`config.mk`:
```
export PLATFORM = asap7
export DESIGN_NAME = count_pulse_gen
export DESIGN_NICKNAME = d
export VERILOG_FILES = /design/src/rtl/count_pulse_gen.sv
export SDC_FILE = /design/constraint.sdc
export NUM_CORES = 1
export LEC_CHECK = 0
export ABC_AREA = 0
export BUFFER_PORTS_ARGS = -buffer_cell BUFx2_ASAP7_75t_R
export CELL_PAD_IN_SITES_DETAIL_PLACEMENT = 1
export CELL_PAD_IN_SITES_GLOBAL_PLACEMENT = 2
export CORE_ASPECT_RATIO = 1.2
export CORE_MARGIN = 1.5
export CORE_UTILIZATION = 30
export CORNER = TC
export CTS_CLUSTER_SIZE = 20
export DETAILED_ROUTE_END_ITERATION = 10
export MAX_ROUTING_LAYER = M5
export PLACE_DENSITY = 0.66
export SYNTH_ARGS = -nofsm -noshare
export SYNTH_HDL_FRONTEND = slang
export SYNTH_SLANG_ARGS = --single-unit
```
`constraint.sdc`:
```
# times in ps, capacitances in fF
create_clock -name clk -period 355 [get_ports clk]
set_input_delay 71 -clock clk [delete_from_list [all_inputs] [get_ports clk]]
set_output_delay 71 -clock clk [all_outputs]
set_load 2 [all_outputs]
```
`src/rtl/count_pulse_gen.sv`:
```
// Debounced up/down buttons to active-low count clocks for a decade counter,
// with optional auto-repeat and a lockout when both buttons are held.
module count_pulse_gen #(
  parameter int unsigned DB_CYCLES    = 50000,
  parameter int unsigned PULSE_W      = 4,
  parameter int unsigned REPEAT_EN    = 1,
  parameter int unsigned REPEAT_DELAY = 25000000,
  parameter int unsigned REPEAT_RATE  = 5000000
) (
  input  logic clk,
  input  logic clr,
  input  logic up_btn,
  input  logic dn_btn,
  output logic clkup,
  output logic clkdown,
  output logic busy,
  output logic lockout
);

  localparam int unsigned DB_W    = $clog2(DB_CYCLES + 1);
  localparam int unsigned T_MAX_A = (PULSE_W > REPEAT_DELAY) ? PULSE_W : REPEAT_DELAY;
  localparam int unsigned TMR_MAX = (T_MAX_A > REPEAT_RATE) ? T_MAX_A : REPEAT_RATE;
  localparam int unsigned TMR_W   = $clog2(TMR_MAX + 1);

  typedef enum logic [2:0] {
    S_IDLE,
    S_PULSE,
    S_DELAY,
    S_RATE,
    S_LOCK
  } state_t;

  // Index 0 is the up button, index 1 the down button.
  logic [1:0]      sync1, sync2;
  logic [1:0]      pressed;
  logic [1:0]      db, db_q;
  logic [1:0]      press_edge;
  logic [DB_W-1:0] db_cnt [2];

  state_t            state, state_nxt;
  logic [TMR_W-1:0]  tmr, tmr_nxt, tmr_inc;
  logic              dir, dir_nxt;
  logic              first_pulse, first_pulse_nxt;
  logic              sel_pressed;
  logic              both;

  // Raw buttons are released-high; sync flops reset to the released level.
  always_ff @(posedge clk or negedge clr) begin
    if (!clr) begin
      sync1 <= 2'b11;
      sync2 <= 2'b11;
    end else begin
      sync1 <= {dn_btn, up_btn};
      sync2 <= sync1;
    end
  end

  assign pressed = ~sync2;

  // Per-button debounce: flip only after DB_CYCLES consecutive disagreeing cycles.
  always_ff @(posedge clk or negedge clr) begin
    if (!clr) begin
      db   <= 2'b00;
      db_q <= 2'b00;
      for (int i = 0; i < 2; i++) db_cnt[i] <= '0;
    end else begin
      db_q <= db;
      for (int i = 0; i < 2; i++) begin
        if (pressed[i] == db[i]) begin
          db_cnt[i] <= '0;
        end else if (db_cnt[i] == DB_W'(DB_CYCLES - 1)) begin
          db[i]     <= ~db[i];
          db_cnt[i] <= '0;
        end else begin
          db_cnt[i] <= db_cnt[i] + DB_W'(1);
        end
      end
    end
  end

  assign press_edge  = db & ~db_q;
  assign both        = db[0] & db[1];
  assign sel_pressed = dir ? db[1] : db[0];
  assign tmr_inc     = (tmr == TMR_W'(TMR_MAX)) ? tmr : tmr + TMR_W'(1);

  always_ff @(posedge clk or negedge clr) begin
    if (!clr) begin
      state       <= S_IDLE;
      tmr         <= '0;
      dir         <= 1'b0;
      first_pulse <= 1'b0;
    end else begin
      state       <= state_nxt;
      tmr         <= tmr_nxt;
      dir         <= dir_nxt;
      first_pulse <= first_pulse_nxt;
    end
  end

  // The timer keeps running from PULSE into RATE so RATE is measured falling-to-falling.
  always_comb begin
    state_nxt       = state;
    tmr_nxt         = tmr_inc;
    dir_nxt         = dir;
    first_pulse_nxt = first_pulse;
    case (state)
      S_IDLE: begin
        tmr_nxt = '0;
        if (both) begin
          state_nxt = S_LOCK;
        end else if (press_edge == 2'b01) begin
          state_nxt       = S_PULSE;
          dir_nxt         = 1'b0;
          first_pulse_nxt = 1'b1;
        end else if (press_edge == 2'b10) begin
          state_nxt       = S_PULSE;
          dir_nxt         = 1'b1;
          first_pulse_nxt = 1'b1;
        end
      end
      S_PULSE: begin
        if (tmr == TMR_W'(PULSE_W - 1)) begin
          if (both) begin
            state_nxt = S_LOCK;
            tmr_nxt   = '0;
          end else if ((REPEAT_EN != 0) && sel_pressed) begin
            if (first_pulse) begin
              state_nxt = S_DELAY;
              tmr_nxt   = '0;
            end else begin
              state_nxt = S_RATE;
            end
          end else begin
            state_nxt = S_IDLE;
            tmr_nxt   = '0;
          end
        end
      end
      S_DELAY: begin
        if (both) begin
          state_nxt = S_LOCK;
          tmr_nxt   = '0;
        end else if (!sel_pressed) begin
          state_nxt = S_IDLE;
          tmr_nxt   = '0;
        end else if (tmr == TMR_W'(REPEAT_DELAY - 1)) begin
          state_nxt       = S_PULSE;
          tmr_nxt         = '0;
          first_pulse_nxt = 1'b0;
        end
      end
      S_RATE: begin
        if (both) begin
          state_nxt = S_LOCK;
          tmr_nxt   = '0;
        end else if (!sel_pressed) begin
          state_nxt = S_IDLE;
          tmr_nxt   = '0;
        end else if (tmr == TMR_W'(REPEAT_RATE - 1)) begin
          state_nxt       = S_PULSE;
          tmr_nxt         = '0;
          first_pulse_nxt = 1'b0;
        end
      end
      S_LOCK: begin
        tmr_nxt = '0;
        if (db == 2'b00) state_nxt = S_IDLE;
      end
      default: begin
        state_nxt = S_IDLE;
        tmr_nxt   = '0;
      end
    endcase
  end

  // Outputs are flops decoded from the next state, so they are glitch-free.
  always_ff @(posedge clk or negedge clr) begin
    if (!clr) begin
      clkup   <= 1'b1;
      clkdown <= 1'b1;
      busy    <= 1'b0;
      lockout <= 1'b0;
    end else begin
      clkup   <= !((state_nxt == S_PULSE) && !dir_nxt);
      clkdown <= !((state_nxt == S_PULSE) && dir_nxt);
      busy    <= (state_nxt != S_IDLE);
      lockout <= (state_nxt == S_LOCK) || both;
    end
  end

endmodule

```
==> results.sh, run 1 <==
export IMPL_synth_compound_area_share_pct=7.14
export IMPL_ys_flop_type="DFFASRHQNx1"
export IMPL_ys_seq_area_share_pct=52.7
export IMPL_routabilityCongestion=0.565
export IMPL_die_x_um=15.2
export IMPL_cap_violations=0
export IMPL_syn_avg_cell_area_um2=0.154
export IMPL_vias_per_cell=6.11
export IMPL_grt_max_degree=36
export IMPL_synth_xor_area_share_pct=5.42
export IMPL_post_synth_and_or_nand_nor_area_fraction_pct=30.8
export IMPL_htree_levels=3
export IMPL_dp_hpwl_um=698
export IMPL_yosys_register_bits=74
export IMPL_leakage_nw=45.9
export IMPL_drt_total_wl_um=963
export IMPL_clockBufferDepth=2
export IMPL_yosys_warnings=1
export IMPL_cts_sinks=74
export IMPL_synth_top_cell_by_area="DFFASRHQNx1"
export IMPL_grt_ovfl_total=0
export IMPL_synth_area_leaders="DFFASRHQNx1, AND3x1, NAND2x1"
export IMPL_vdd_drop_max_mv=1.40
export IMPL_drt_pass1_iterations=3
export IMPL_synthDistinctLibCells=30
export IMPL_nets=459
export IMPL_cts_tree="done"
export IMPL_totalPowerFinal_uw=310
export IMPL_start_util_pct=30.6
export IMPL_clockRootBuffer="BUFx4"
export IMPL_syn_cell_area_um2=53.3
export IMPL_dieArea_um2=267
export IMPL_synthAdderAreaFrac_pct=0.246
export IMPL_clk_latency_ps=62
export IMPL_post_cts_setup_buffers=0
export IMPL_relSlewSlack_pct=56.7
export IMPL_rows=53
export IMPL_ant_nets=0
export IMPL_worstPathArrival_ps=392
export IMPL_period_share_pct=97.3
export IMPL_drt_iter0_drc=124
export IMPL_worstSetupPathType="reg -> reg"
export IMPL_num_antenna_cells=0
export IMPL_fmax_ghz=2.89
export IMPL_port_buffers=7
export IMPL_cts_resized=0
export IMPL_clk_pin_slew_ps=22
export IMPL_area_delta_synth_final_pct=18.6
export IMPL_final_max_slew_violation_count=0
export IMPL_drc=0
export IMPL_synth_top_area_share_pct=52.7
export IMPL_hold_viol=0
export IMPL_core_area_um2=174
export IMPL_grt_pass1_vias=3340
export IMPL_async_reset_ff_share_pct=100
export IMPL_wl_per_cell_um=1.71
export IMPL_grt_pass1_wl_mm=1.63
export IMPL_hold_path_class="in -> reg"
export IMPL_ios=8
export IMPL_fin_crit_ps=346
export IMPL_path_max_fanout=5
export IMPL_cts_hold_buf=0
export IMPL_cp_required_ps=401
export IMPL_cts_buffers=9
export IMPL_cp_end_kind="flop"
export IMPL_drive_gt1_share_pct=24.1
export IMPL_netlist_instances=346
export IMPL_die_h_um=17.6
export IMPL_timing_hold_ws_ps=8.00
export IMPL_num_vias=3441
export IMPL_synth_comb_area_leader="simple AND/OR/NAND/NOR gates"
export IMPL_p_per_area_mw_per_mm2=4900
export IMPL_rsz0062_at_grt="false"
export IMPL_status="finished clean"
export IMPL_fin_skew_ps=3.92
export IMPL_setup_viol=0
export IMPL_worstMarginPinSlew_ps=139
export IMPL_crit_path_start_kind="flop"
export IMPL_grt_total_usage_pct=6.12
==> per-layer routing <==
layer	track usage [%]	wire, µm	vias to the layer above
M7	-	0	-
M2	10.6	407	2026
M1	-	-	1327
M6	-	0	0
M5	1.89	23	0
M4	1.01	36	13
M3	9.46	496	75
==> through the flow <==
stage / util [%] / TNS (ps) / std cells / cell area, µm² / setup WS (ps)
6_report: 36.3 / 0 / 563 / 63.2 / 9.50
5_1_grt: 36.3 / 0 / 563 / 63.2 / 2.54
4_1_cts: 36.3 / 0 / 563 / 63.2 / 11.2
3_5_place_dp: 35.6 / 0 / 550 / 61.8 / 16.6
3_3_place_gp: 35.6 / 0 / 550 / 61.8 / 20.1
2_1_floorplan: - / -35.4 / 419 / 56.5 / -17.9
==> report_power, final <==
group	switching [mW]	leakage [nW]	internal (mW)	total (mW)
Sequential	0.00149	10.7	0.142	0.144
Combinational	0.0153	33.6	0.00620	0.0215
Clock	0.0784	1.59	0.0657	0.144
==> layout make-up <==
cell class | count | area [µm²]
Tap cell | 106 | 3.09
Fill cell | 1013 | 111
Timing Repair Buffer | 32 | 2.81
Sequential cell | 74 | 28.1
Tie cell | 74 | 3.24
Multi-Input combinational cell | 232 | 23.3
Inverter | 32 | 1.40
Clock buffer | 13 | 1.34
==> cells by family after synthesis <==
family          after synthesis
simple gates                180
xor+xnor                     18
buf+inv                      39
compound gates               33
fa+ha+maj                     1
flops                        74
other cells                   1
==> sequential cells by signal, indices dropped and copies added, names as in the netlist <==
signal	count
sync2	2
db_cnt	32
lockout	1
busy	1
tmr	25
db_q	2
sync1	2
clkup	1
state	3
clkdown	1
db	2
first_pulse	1
dir	1
==> worst max-delay path, cell delays in order (launching register included) <==
cell and delay (ps):
DFFASRHQNx1 73, OR5x1 56, OR5x1 55, OR3x2 44
OR4x1 45, XOR2x2 37, AND2x4 18
==> final timing paths <==
check	from	end	slack (ps)	cells after the start
min reg2reg	sync1[0]	sync2[0]	47	1
min	up_btn	sync1[0]	8	1
max	tmr[3]	tmr[24]	9	6
max in group asynchronous	clr	state[1]	233	2
max reg2reg	tmr[3]	tmr[24]	9	6
min in group asynchronous	clr	state[2]	27	1
==> synthesized netlist by cell type (2+ instances only) <==
cell,count
AND2x2,20
AND3x1,46
BUFx2,6
XNOR2x2,5
AOI21x1,2
DFFASRHQNx1,74
INVx1,32
XOR2x2,13
AO21x1,7
OAI21x1,12
NOR2x1,3
OA21x2,5
NAND2x1,35
OR5x1,8
OR2x2,17
AND4x1,10
OR4x1,11
OR3x1,27
AO32x1,2
==> cell usage in the layout, fill, tap and decap left out, types with 8 or more instances in the layout <==
| cell | Yosys | final |
|---|---|---|
| XOR2x2 | 13 | 13 |
| INVx1 | 32 | 32 |
| OR2x2 | 17 | 17 |
| BUFx3 | 1 | 23 |
| OAI21x1 | 12 | 12 |
| DFFASRHQNx1 | 74 | 74 |
| OR4x1 | 11 | 11 |
| OR5x1 | 8 | 8 |
| BUFx4 | 0 | 9 |
| AND3x1 | 46 | 46 |
| BUFx2 | 6 | 10 |
| AND4x1 | 10 | 10 |
| NAND2x1 | 35 | 35 |
| AND2x2 | 20 | 20 |
| TIEHIx1 | 1 | 74 |
| OR3x1 | 27 | 27 |
No activity file was read; power rests on OpenSTA's default activity.
==> run 2, diff against run 1 <==
--- a/config.mk
+++ b/config.mk
@@ -17,6 +17,7 @@
 export DETAILED_ROUTE_END_ITERATION = 10
 export MAX_ROUTING_LAYER = M5
 export PLACE_DENSITY = 0.66
+export RECOVER_POWER = 100
 export SYNTH_ARGS = -nofsm -noshare
 export SYNTH_HDL_FRONTEND = slang
 export SYNTH_SLANG_ARGS = --single-unit
==> run 2 against run 1 <==
  * Critical path depth is the same
  * Worst hold slack is essentially flat
  * Clock power is essentially flat
  * Sequential share of layout area grew 0.20 points
  * Sequential power is essentially flat
  * Largest power group unchanged
  * Highest routed layer unchanged
==> results.sh, run 2 (synthesized netlist as in run 1, its figures left out) <==
export IMPL_ios=8
export IMPL_ant_nets=0
export IMPL_dieArea_um2=267
export IMPL_critical_path_max_stage_delay_ps=73
export IMPL_hold_viol=0
export IMPL_place_area_um2=61.8
export IMPL_vias_per_cell=6.12
export IMPL_start_util_pct=30.6
export IMPL_die_h_um=17.6
export IMPL_vdd_drop_max_mv=1.40
export IMPL_slowest_stage="DFFASRHQNx1"
export IMPL_utilization_pct=36.2
export IMPL_post_cts_setup_buffers=0
export IMPL_maxUsedRoutingLayer="M5"
export IMPL_drc=0
export IMPL_min_path_cells=1
export IMPL_die_x_um=15.2
export IMPL_largest_reg_flops=32
export IMPL_drt_pass1_iterations=3
export IMPL_num_vias=3444
export IMPL_cts_sinks=74
export IMPL_path_max_fanout=5
export IMPL_cap_violations=0
export IMPL_p_per_area_mw_per_mm2=4910
export IMPL_fmax_ghz=2.89
export IMPL_worstMarginPinSlew_ps=160
export IMPL_fin_skew_ps=3.90
export IMPL_cts_buffers=9
export IMPL_grt_total_usage_pct=6.12
export IMPL_setup_viol=0
export IMPL_area_delta_synth_final_pct=18.1
export IMPL_period_share_pct=97.4
export IMPL_wl_m3_um=498
export IMPL_wl_m4_um=36
export IMPL_relSlewSlack_pct=50.0
export IMPL_drt_iter0_drc=118
export IMPL_grt_pass1_wl_mm=1.63
export IMPL_reg_top3="db_cnt: 32 flops, tmr: 25 flops, state: 3 flops"
export IMPL_htree_levels=3
export IMPL_num_antenna_cells=0
export IMPL_grt_pass1_vias=3340
export IMPL_worstSetupPathType="reg -> reg"
export IMPL_final_max_slew_violation_count=0
export IMPL_wl_m2_um=406
export IMPL_cts_tree="done"
export IMPL_drt_total_wl_um=963
export IMPL_status="finished clean"
export IMPL_cp_required_ps=401
export IMPL_dp_hpwl_um=698
export IMPL_grt_ovfl_total=0
export IMPL_clockRootBuffer="BUFx4"
export IMPL_regMostFlops="db_cnt"
export IMPL_pre_cts_ws_ps=16.6
export IMPL_grt_max_degree=36
export IMPL_rsz0062_at_grt="false"
export IMPL_clockBufferDepth=2
export IMPL_leakage_nw=45.0
export IMPL_cp_end_kind="flop"
export IMPL_hold_path_class="in -> reg"
export IMPL_crit_chain="OR5x1 -> OR5x1 -> OR3x2 -> OR4x1 -> XOR2x2 -> AND2x4"
export IMPL_rows=53
export IMPL_reg2reg_depth=6
export IMPL_cts_resized=0
export IMPL_port_buffers=7
export IMPL_cts_hold_buf=0
export IMPL_worstPathArrival_ps=392
export IMPL_routabilityCongestion=0.565
export IMPL_finalSetupTns_ps=0
export IMPL_crit_path_start_kind="flop"
export IMPL_fin_ws_ps=9.23
export IMPL_nets=459
export IMPL_wl_per_cell_um=1.71
export IMPL_stdcell_area_um2=62.9
export IMPL_fin_crit_ps=346
export IMPL_drive_gt1_share_pct=24.1
export IMPL_clk_latency_ps=62
export IMPL_core_area_um2=174
export IMPL_totalPowerFinal_uw=309
export IMPL_crit_top_cell="OR5x1"
export IMPL_clk_pin_slew_ps=22
export IMPL_final_cell_mix="DFFASRHQNx1, TIEHIx1, AND3x1, NAND2x1, INVx1"
==> run 2: cell types whose count changed in the layout (fill, tap and decap cells not counted) <==
cell and delta:
BUFx3 -9, BUFx6f -2, BUFx2 +11
==> run 2: cell type report <==
class,instances,area [µm²]
fill,1015,111
sequential,74,28.1
multi-input combinational,232,23.3
tie,74,3.24
tap,106,3.09
timing repair buffer,32,2.54
inverter,32,1.40
clock buffer,13,1.34
==> run 2: report_power, final <==
| group | switching [mW] | internal [mW] | leakage (nW) |
|---|---|---|---|
| Clock | 0.0782 | 0.0656 | 1.59 |
| Combinational | 0.0152 | 0.00564 | 32.6 |
| Sequential | 0.00146 | 0.142 | 10.7 |
==> run 2: path summary, 6_finish.rpt <==
kind / start / endpoint / slack, ps
max reg2reg: tmr[3] / tmr[24] / 9
max: tmr[3] / tmr[24] / 9
min in group asynchronous: clr / state[2] / 26
min reg2reg: sync1[0] / sync2[0] / 47
max in group asynchronous: clr / db_cnt[3] / 202
min: up_btn / sync1[0] / 8
==> run 2: critical path, delay by kind of cell, from the launching register on <==
kind	cells	cell delay [ps]
xor+xnor	1	37
flops	1	73
simple gates	5	219
==> run 2: routing by layer <==
layer | track usage [%] | up-vias
M7 | - | -
M6 | - | 0
M4 | 1.01 | 13
M3 | 9.46 | 86
M1 | - | 1327
M5 | 1.89 | 0
M2 | 10.6 | 2018
==> run 2: through the flow <==
step	hold WS (ps)	instances
finish	8.00	563
global route	2.26	563
CTS	4.31	563
detailed placement	47.5	550
global placement	47.0	550
floorplan	44.3	419
==> run 3, diff against run 2 <==
--- a/config.mk
+++ b/config.mk
@@ -9,14 +9,15 @@
 export BUFFER_PORTS_ARGS = -buffer_cell BUFx2_ASAP7_75t_R
 export CELL_PAD_IN_SITES_DETAIL_PLACEMENT = 1
 export CELL_PAD_IN_SITES_GLOBAL_PLACEMENT = 2
-export CORE_ASPECT_RATIO = 1.2
+export CORE_ASPECT_RATIO = 0.9
 export CORE_MARGIN = 1.5
-export CORE_UTILIZATION = 30
+export CORE_UTILIZATION = 40
 export CORNER = TC
 export CTS_CLUSTER_SIZE = 20
 export DETAILED_ROUTE_END_ITERATION = 10
+export GPL_TIMING_DRIVEN = 1
 export MAX_ROUTING_LAYER = M5
-export PLACE_DENSITY = 0.66
+export PLACE_DENSITY = 0.81
 export RECOVER_POWER = 100
 export SYNTH_ARGS = -nofsm -noshare
 export SYNTH_HDL_FRONTEND = slang
==> run 3 against run 2 <==
  * Power up 8.4%
  * Wire length fell by 2.8%
  * Worst setup slack worse by 0.58 ps
  * Register-to-register slack about the same
  * Count of clock-buffer cells in the layout unchanged
  * Fmax is 0.17% lower
  * First-iteration DRC count decreased by 0.85%
  * Combinational power rose by 3%
  * Non-clock buffer count grew 4
  * Critical path depth stayed put
  * Clock power up 17%
  * Highest routed layer unchanged
==> results.sh, run 3 (synthesized netlist as in run 1, its figures left out) <==
export IMPL_grt_pass1_wl_mm=1.58
export IMPL_hold_path_class="in -> reg"
export IMPL_relSlewSlack_pct=65.6
export IMPL_ant_nets=0
export IMPL_place_area_um2=61.0
export IMPL_clk_pin_slew_ps=22
export IMPL_grt_ovfl_total=0
export IMPL_p_seq_share_pct=43.0
export IMPL_clockBufferDepth=2
export IMPL_pre_cts_ws_ps=12.1
export IMPL_final_max_slew_violation_count=0
export IMPL_reg_top3="db_cnt: 32 flops, tmr: 25 flops, state: 3 flops"
export IMPL_cts_sinks=74
export IMPL_cp_end_kind="flop"
export IMPL_totalPowerFinal_uw=335
export IMPL_period_share_pct=97.6
export IMPL_fin_skew_ps=3.75
export IMPL_pwr_share_comb_pct=6.4
export IMPL_ios=8
export IMPL_leakage_nw=46.2
export IMPL_pwr_share_clk_pct=50.6
export IMPL_num_vias=3491
export IMPL_p_int_uw=237
export IMPL_largest_reg_flops=32
export IMPL_num_antenna_cells=0
export IMPL_drt_total_wl_um=936
export IMPL_final_cell_mix="DFFASRHQNx1, TIEHIx1, AND3x1, NAND2x1, INVx1"
export IMPL_grt_total_usage_pct=7.48
export IMPL_fin_ws_ps=8.65
export IMPL_reg2reg_slack_ps=9
export IMPL_worstMarginPinSlew_ps=110
export IMPL_status="finished clean"
export IMPL_rows=40
export IMPL_vdd_drop_max_mv=1.67
export IMPL_routabilityCongestion=0.579
export IMPL_die_h_um=13.9
export IMPL_core_area_um2=131
export IMPL_die_x_um=15.2
export IMPL_swShare_pct=29.1
export IMPL_dp_hpwl_um=686
export IMPL_cts_resized=0
export IMPL_htree_levels=3
export IMPL_p_per_area_mw_per_mm2=5320
export IMPL_cap_violations=0
export IMPL_setup_viol=0
export IMPL_drc=0
export IMPL_rsz0062_at_grt="false"
export IMPL_wl_per_cell_um=1.73
export IMPL_drive_gt1_share_pct=24.9
export IMPL_vias_per_cell=6.44
export IMPL_clockRootBuffer="BUFx4"
export IMPL_regMostFlops="db_cnt"
export IMPL_utilization_pct=48.0
export IMPL_cts_buffers=9
export IMPL_fin_crit_ps=346
export IMPL_stdcell_area_um2=62.9
export IMPL_worstSetupPathType="reg -> reg"
export IMPL_drt_iter0_drc=117
export IMPL_cts_tree="done"
export IMPL_cp_required_ps=401
export IMPL_path_max_fanout=7
export IMPL_fmax_ghz=2.89
export IMPL_p_switching_uw=97.2
export IMPL_clk_latency_ps=63
export IMPL_start_util_pct=40.6
export IMPL_drt_pass1_iterations=3
export IMPL_worstPathArrival_ps=392
export IMPL_nets=463
export IMPL_port_buffers=7
export IMPL_crit_path_start_kind="flop"
export IMPL_grt_max_degree=26
export IMPL_grt_pass1_vias=3356
export IMPL_dieArea_um2=212
export IMPL_area_delta_synth_final_pct=18.1
export IMPL_hold_viol=0
run 3: cell count changes in the layout (fill, tap and decap cells not counted):
| cell | previous run | this run |
|---|---|---|
| BUFx8 | 0 | 2 |
| BUFx6f | 0 | 1 |
| BUFx10 | 1 | 2 |
| INVx3 | 0 | 1 |
run 3: critical path: stages, from the launching register on:
cell         delay, ps
DFFASRHQNx1         67
OR5x1               58
OR5x1               54
OR3x2               49
OR4x1               46
XOR2x2              36
AND2x4              18
run 3: stage by stage:
stage               setup TNS, ps  std cells  hold slack [ps]
global route                    0        542             1.77
CTS                             0        538             4.31
global placement                0        524             47.5
detailed placement              0        524             50.5
finish                          0        542             8.00
floorplan                   -35.4        419             44.3
run 3: final cells by class:
class,count,area (µm²)
Fill cell,855,68.3
Sequential cell,74,28.1
Multi-Input combinational cell,232,23.3
Tie cell,74,3.24
Timing Repair Buffer,36,2.90
Tap cell,80,2.33
Clock buffer,13,1.68
Inverter,32,1.40
Clock inverter,1,0.0729
run 3: metal layers:
| layer | up-vias | wire length, µm | global-route usage (%) | part of all wire [%] |
|---|---|---|---|---|
| M1 | 1336 | - | - | - |
| M2 | 2029 | 409 | 13.6 | 44 |
| M3 | 108 | 456 | 10.9 | 49 |
| M4 | 18 | 48 | 1.57 | 5.1 |
| M5 | 0 | 21 | 2.07 | 2.2 |
| M6 | 0 | 0 | - | 0 |
| M7 | - | 0 | - | 0 |
run 3: path summary, 6_finish.rpt:
path	to	cells after the start	start
max	tmr[24]	6	tmr[4]
min	sync1[1]	1	dn_btn
max reg2reg	tmr[24]	6	tmr[4]
min reg2reg	sync2[0]	1	sync1[0]
max in group asynchronous	tmr[5]	2	clr
min in group asynchronous	busy	1	clr
run 3: timing repair:
item / 4_1_cts / 5_1_grt
endpoints found under the hold margin: 0 / 1
endpoints found under the setup margin: 0 / 2
hold buffers: 0 / 1
setup buffers: 0 / 3
run 3: power by group through the flow:
stage          Sequential (mW)  Clock, mW  Combinational [mW]
3_3_place_gp             0.148          0              0.0215
3_5_place_dp             0.148          0              0.0218
6_report                 0.144      0.169              0.0215
4_1_cts                  0.144      0.173              0.0219
2_1_floorplan            0.149          0              0.0115
5_1_grt                  0.144      0.182              0.0233
